### src/rtl/riscv_pkg.sv
// Shared widths and constants for the integer register file.
package riscv_pkg;

  localparam int XLEN       = 32;
  localparam int REG_ADDR_W = 5;
  localparam int NUM_REGS   = 32;

  typedef logic [XLEN-1:0]       word_t;
  typedef logic [REG_ADDR_W-1:0] reg_idx_t;

  localparam reg_idx_t ZERO_REG = 5'd0;

endpackage

### src/rtl/reg_file_rdport.sv
// One combinational read port: index decode, x0 forcing, optional write-first bypass.
// Bypass is compiled in when REGFILE_BYPASS_EN is defined; otherwise the port is read-first.
module reg_file_rdport
  import riscv_pkg::*;
(
  input  logic                           i_rst_n,
  input  reg_idx_t                       i_addr,
  input  logic [NUM_REGS-1:0][XLEN-1:0]  i_regs,
  input  logic                           i_we,
  input  reg_idx_t                       i_waddr,
  input  word_t                          i_wdata,
  output word_t                          o_rdata
);

`ifdef REGFILE_BYPASS_EN
  always_comb begin
    o_rdata = i_regs[i_addr];
    if (i_we && (i_waddr == i_addr))
      o_rdata = i_wdata;
    // x0 and the reset cycle always win over bypassed data
    if ((i_addr == ZERO_REG) || !i_rst_n)
      o_rdata = '0;
  end
`else
  logic w_unused;
  assign w_unused = &{1'b0, i_we, i_waddr, i_wdata};

  always_comb begin
    o_rdata = i_regs[i_addr];
    if ((i_addr == ZERO_REG) || !i_rst_n)
      o_rdata = '0;
  end
`endif

endmodule

### src/rtl/reg_file.sv
// 31x32 register file (x0 hardwired to zero), two combinational read ports, one write port.
// Define REGFILE_BYPASS_EN for write-first same-cycle reads; default is read-first.
module reg_file
  import riscv_pkg::*;
(
  input  logic                  clk,
  input  logic                  rst_n,
  input  logic [REG_ADDR_W-1:0] A1,
  input  logic [REG_ADDR_W-1:0] A2,
  input  logic [REG_ADDR_W-1:0] A3,
  input  logic [XLEN-1:0]       WD3,
  input  logic                  WE3,
  output logic [XLEN-1:0]       RD1,
  output logic [XLEN-1:0]       RD2
);

  word_t                          r_regs [1:NUM_REGS-1];
  logic [NUM_REGS-1:0][XLEN-1:0]  w_regs;

  assign w_regs[0] = '0;
  for (genvar g = 1; g < NUM_REGS; g++) begin : g_view
    assign w_regs[g] = r_regs[g];
  end

  // Index 0 has no slot, so a write to A3=0 matches nothing and is dropped.
  always_ff @(posedge clk) begin
    if (!rst_n) begin
      for (int i = 1; i < NUM_REGS; i++)
        r_regs[i] <= '0;
    end else begin
      for (int i = 1; i < NUM_REGS; i++)
        if (WE3 && (A3 == REG_ADDR_W'(i)))
          r_regs[i] <= WD3;
    end
  end

  reg_file_rdport u_rdport1 (
    .i_rst_n (rst_n),
    .i_addr  (A1),
    .i_regs  (w_regs),
    .i_we    (WE3),
    .i_waddr (A3),
    .i_wdata (WD3),
    .o_rdata (RD1)
  );

  reg_file_rdport u_rdport2 (
    .i_rst_n (rst_n),
    .i_addr  (A2),
    .i_regs  (w_regs),
    .i_we    (WE3),
    .i_waddr (A3),
    .i_wdata (WD3),
    .o_rdata (RD2)
  );

endmodule

### config.mk
export PLATFORM = ihp-sg13g2
export DESIGN_NAME = reg_file
export DESIGN_NICKNAME = d
export VERILOG_FILES = /design/src/rtl/riscv_pkg.sv /design/src/rtl/reg_file_rdport.sv /design/src/rtl/reg_file.sv
export SDC_FILE = /design/constraint.sdc
export NUM_CORES = 2
export LEC_CHECK = 0
export ABC_AREA = 0
export ABC_CLOCK_PERIOD_IN_PS = 1500
export BUFFER_PORTS_ARGS = -buffer_cell sg13g2_buf_2
export CAP_MARGIN = 5
export CORE_ASPECT_RATIO = 2
export CORE_MARGIN = 20
export CORE_UTILIZATION = 60
export DETAILED_ROUTE_END_ITERATION = 12
export PLACE_DENSITY_LB_ADDON = 0.05
export SLEW_MARGIN = 20
export SYNTH_ARGS = -nofsm -noshare
export SYNTH_HDL_FRONTEND = slang
export SYNTH_HIERARCHICAL = 1
export SYNTH_SLANG_ARGS = --single-unit
export TNS_END_PERCENT = 1
### constraint.sdc
create_clock -name clk -period 1.5 [get_ports clk]
set_input_delay 0.15 -clock clk [delete_from_list [all_inputs] [get_ports clk]]
set_output_delay 0.15 -clock clk [all_outputs]
set_load 0.1 [all_outputs]
* Word level (Yosys, flattened, before mapping)
Memory sizes are Yosys's and may differ from the RTL's.
Cells that the tools add are included.
** Cells by class
- $add $sub $neg :: 0
- Multipliers :: 0
- Divide/modulo/power cells :: 0
- $lt $le $gt $ge :: 2
- Equality and inequality tests :: 31
- Shift-type cells :: 0
- Muxes and demuxes :: 131
- Bitwise operators :: 31
- Reductions and logical operators :: 36
** Operators with widths (number)
- $mux W32 :: 35
- $bmux W32 S5 :: 2
- $mux W1 :: 94
- $eq A5 B5 Y1 const B :: 16
- $eq A5 B4 Y1 const B :: 8
- $logic_and A1 B1 Y1 :: 31
- $or A1 B1 Y1 :: 31
- $eq A5 B3 Y1 const B :: 4
- $lt A5 B6 Y1 const B :: 2
- $eq A5 B2 Y1 const B :: 2
- $logic_not A5 Y1 :: 2
- $eq A5 B1 Y1 const B :: 1
- $logic_or A1 B1 Y1 :: 2
- $logic_not A1 Y1 :: 1
** Storage, ports and cells
- Bits in registers :: 0
- Latch bits :: 0
- RAM bits :: 992
- Memory bits (read-only) :: 0
- Bits of input ports :: 50
- Output and inout port bits :: 64
- Logic and storage cells :: 232
- Memories kept :: 1
** Memories
- r_regs :: depth 31, bits a word 32, rd ports 31, clocked after memory_dff 0, write ports 31, RTL line reg_file.sv:17 : word_t r_regs [1:NUM_REGS-1];

* Depth between registers and ports, before layout
- Depth in word-level cells :: 6
- Gate-level depth with buffers :: 8
- Depth with buffers taken out :: 4

* Modules after synthesis
The synthesis kept the hierarchy.
** By module, submodules not included
- reg_file :: instances 1, cells an instance 3395, area an instance 81502.8 sq um, sequential area each 48596.9 sq um
- reg_file_rdport :: instances 2, cells an instance 919, area an instance 17009.1 sq um, sequential area each 0.0 sq um

* Worst setup path after synthesis
No wires, ideal clock.
- Path kind :: input to output
- Start :: input A1[2]
- End :: output RD1[28]
- Arrival time :: 1744 ps
- Required time :: 1350 ps
- Setup slack :: -394 ps
- Cell stages on the path :: 7
- Path buffers :: 3
- Path through :: buf_16 buf_16 buf_16 mux4_1 nand2b_1 nand4_1 a221oi_1
** Between the ends
- Cells in the longest elaborated chain, start to end :: 3
- Elaborated cells on any way between the ends :: 5
- Classes of those cells :: mux (3); reduce/logical (2)
** RTL lines
- start: declaration :: RTL line reg_file.sv:8 : input logic [REG_ADDR_W-1:0] A1,
- $bmux W32 S5 / $logic_not A5 Y1 (equally long branches) :: RTL line reg_file_rdport.sv:29, reg_file_rdport.sv:30
- $mux W32 (not written as such) / $logic_or A1 B1 Y1 (equally long branches) :: RTL line reg_file_rdport.sv:29, reg_file_rdport.sv:30
- $mux W32 * :: RTL line reg_file_rdport.sv:30 : if ((i_addr == ZERO_REG) || !i_rst_n)
- end: declaration :: RTL line reg_file.sv:13 : output logic [XLEN-1:0] RD1,
Mark *: on every way between the ends. The rest lies on a longest branch, timed or not. The select of a mux whose other input is x is not followed.

==> summary by stage <==
Outcome
The flow ran to the end, but the final reports show violations. The final reports fail on fanout limit, setup timing.

Layout
In the final layout, the registers with the most flip-flops are r_regs x992. The register containing the most flip-flops in the final layout is r_regs. Excluding fillers, the count of instances in the completed layout stands at 7181. The antenna diode count is 0.

The utilization after layout is 73.6%. In the layout the commonest cells are mux2_1, and2_1, tiehi, dfrbpq_1, buf_1. The relative area change from synthesis to final layout is 21.8%. The proportion of layout cells with a drive suffix above 1 is 17.0%.

The most common library cell in the layout ignoring fill and taps is mux2_1. The number of flip-flops under the largest register name is 992. After the last flow step, the layout net total stands at 7229. After filler insertion, the fill cell instance count of the layout stands at 7825.

Critical path
The startpoint identified for the worst register-to-register timing path is r_regs[0][922]. STA puts the critical path data required time at 1350 ps. The data arrival time of the critical path is 1730 ps.

In this run the critical register-to-register path is captured at r_regs[0][922]. The number of cells on the worst reg-to-reg path is 3. The sort of element at the start of the critical path is a flop.

Along the worst path, the maximum fanout reaches 3. The stage delay of the slowest cell on the critical path is 320 ps. The endpoint class of the critical path is a primary output.

The start-to-end type of the worst setup path is flop to primary output. Walking the worst path, the cells encountered are mux4_1 > nor2_1 > or4_1 > a221oi_1 > buf_2 > buf_16. Setup slack on the worst reg-to-reg path comes out at 930 ps. The cell with the largest stage delay on the worst path is a221oi_1.

STA
The final-report setup violation count is 64. The number of hold violations in the final report is 0. The smallest clock period supported by the final layout is computed as 1880 ps.

Clock skew on the completed layout was measured at 0 ps. Timing would allow up to 0.533 GHz. The number of max-fanout violations in the final report is 1. The worst pin sits at a relative slew slack of 80.4%. The number of max-slew violations in the final report is 0. Setup repair after global routing could not meet its margin everywhere. Of the available clock period, the critical path in the final layout requires 125%. The slew of the pin with the lowest slew margin is 491 ps.

The worst setup slack after layout is -377 ps.

Drt
The vias after detailed routing is 48500. The final layout contains routed wiring with a total length of 306000 um. After detailed routing, the number of vias per cell comes to 6.75. The remaining antenna violation count after routing is 0. Summed over all nets, wire length on Metal3 after detailed routing comes to 121000 um.

In the detailed route, the total length drawn on Metal4 is 23700 um. The first detailed-routing pass took 5 iterations. The detailed-routing wirelength on Metal2 is 161000 um. The remaining routing DRC violations is 0. The final routed wire length divided by cell count is 42.7 um. The detailed router's first-iteration violation count is 3744.

Floorplan
The tapcell count is 0. The die span in x is 350 um. The number of top-level pins is 114. The initial cell density of the core is 60.5%.

The standard cell core area is 191000 um^2. The area of the die is 231000 um^2. Measured along the y axis, the die boundary spans 661 um. The standard-cell row count is 163.

Synthesis
After technology mapping, the gate count stands at 5233. The per-instance average area after synthesis is 22.1 um^2. The count of yosys warnings during synthesis is 6.

Synthesis instantiated 37 different standard cells from the library. Sequential cells were found to cover 42.1% of the synthesized design area. By area the synthesized netlist is led by dfrbpq_1, mux2_1, mux4_1. The synthesized design devotes to its leading area cell type 42.1% of total area. The total standard cell area after synthesis is 116000 um^2. The biggest area contributor in the post-synthesis netlist is dfrbpq_1. The flip-flop and latch count after synthesis is 992.

Pwr
The reported leakage power is 4320 nW. The power per unit of standard cell area is 485 nW/um^2. IR analysis of the VDD net gives a maximum drop of 0.0509 V.

Global route
The total overflow reported by the global router is 0. The via count of the first global-routing pass is 47000. Global routing used 16.9% of the available tracks across all layers.

The first global-routing pass estimated 428000 um of wire. The pin count of the biggest net entering global routing is 17. The number of antenna violations at the first check in global routing is 5.

Clock tree
The number of buffers inserted during clock tree synthesis is 173. After clock tree synthesis, the clock-pin slew on the worst setup and hold paths is 20 ps. The TritonCTS clock tree is done.

Clock tree synthesis selected as its root buffer the cell buf_16. The worst-skew pair later-pin latency is 420 ps. The H-tree depth reported by CTS is 5.

The maximum count of clock buffers along a single path is 4. The number of clock sinks is 992.

Min path
The hold path endpoint is r_regs[0][322]. In this run the worst hold path is classified as primary input to flop. In this run the most critical hold path is launched from WD3[2].

The number of stages on the worst hold path is 3.

Placed design
The placer congestion estimate is 0.507. The number of placed instances, taps included, is 6969. The count of buffers added on input and output ports is 113.

Detailed placement ended at an HPWL of 236000 um.

Job
The max capacitance violation total is 0.
## cell usage after synthesis
cell / count
nor3_2: 11
a21o_1: 22
and2_2: 2
a22oi_1: 48
and4_1: 32
inv_8: 2
nor2b_2: 4
or4_1: 26
and3_1: 36
dfrbpq_1: 992
buf_2: 66
nor3_1: 8
or3_1: 3
or2_1: 4
buf_8: 177
nand4_1: 26
tiehi: 1
buf_16: 72
nand3_1: 93
nor4_2: 36
and2_1: 1042
mux2_1: 1242
nand3b_1: 7
nor2b_1: 4
buf_4: 84
buf_1: 228
tielo: 1
nor2_1: 70
nand2b_1: 157
a221oi_1: 86
o21ai_1: 2
mux4_1: 366
a21oi_1: 86
nor4_1: 21
nand2_1: 168
inv_2: 6
nor2_2: 2
## worst max path at each step
stage	slack, ps	cells past startpoint	endpoint	start
CTS	-510	6	RD2[15]	r_regs[0][335]
finish	-380	6	RD1[6]	r_regs[0][486]
global placement	-460	11	RD2[26]	A2[2]
floorplan	-390	7	RD1[15]	A1[2]
detailed placement	-460	11	RD2[26]	A2[2]
global route	-560	6	RD2[26]	r_regs[0][762]
## per-stage QoR
| stage | setup TNS [ps] | cell area (um^2) | worst slack [ps] | total power, W | hold slack [ps] |
|---|---|---|---|---|---|
| after floorplan | -24040 | 123000 | -388 | 0.0402 | 362 |
| after global placement | -20070 | 132000 | -463 | 0.0423 | 386 |
| after detailed placement | -20950 | 132000 | -460 | 0.0423 | 387 |
| after CTS | -18500 | 141000 | -513 | 0.0680 | 13.8 |
| after global routing | -22130 | 141000 | -561 | 0.0694 | 47.7 |
| final | -12430 | 141000 | -377 | 0.0683 | 161 |
## layout make-up
cell class	count	area, um^2	area share, %
timing repair buffer	1344	19900	14.1
tie	1056	7660	5.45
multi-input combinational	3604	56200	39.9
clock buffer	177	8030	5.71
sequential	992	48900	34.7
inverter	8	79.8	0.0567
## layer usage
layer | track usage [%] | vias up | share of wire (%)
Metal5 | 0 | - | 0.12
Metal4 | 1.72 | 41 | 7.7
Metal3 | 24.0 | 2365 | 40
Metal2 | 43.9 | 23300 | 53
Metal1 | - | 22800 | -
## power breakdown
part / internal [W] / switching (W)
combinational: 0.00302 / 0.00300
sequential: 0.0361 / 0.0000973
clock: 0.0172 / 0.00884
## logic make-up (layout without fill, tap and decap cells)
logic type | after synthesis | count (layout) | share of synthesized area, %
AOI/OAI and AO/OA | 244 | 244 | 2.46
DFF | 992 | 992 | 42.1
other | 2 | 1056 | 0.0126
buffers and inverters | 635 | 1529 | 9.52
and+or+nand+nor | 1752 | 1752 | 14.4
muxes | 1608 | 1608 | 31.6
## what timing repair did
item,in CTS,in global routing
resized for setup,150,52
hold buffers,31,0
setup buffers,1,3
pin swaps,62,31
endpoints found under the setup margin,64,64
endpoints found under the hold margin,134,0
## critical path, delay by kind of cell, from the launching register on
kind	cells	cell delay (ps)
simple gates	2	300
compound gates	1	320
buf+inv	2	320
mux	1	170
flops	1	190
(Power assumes the default switching activity.)
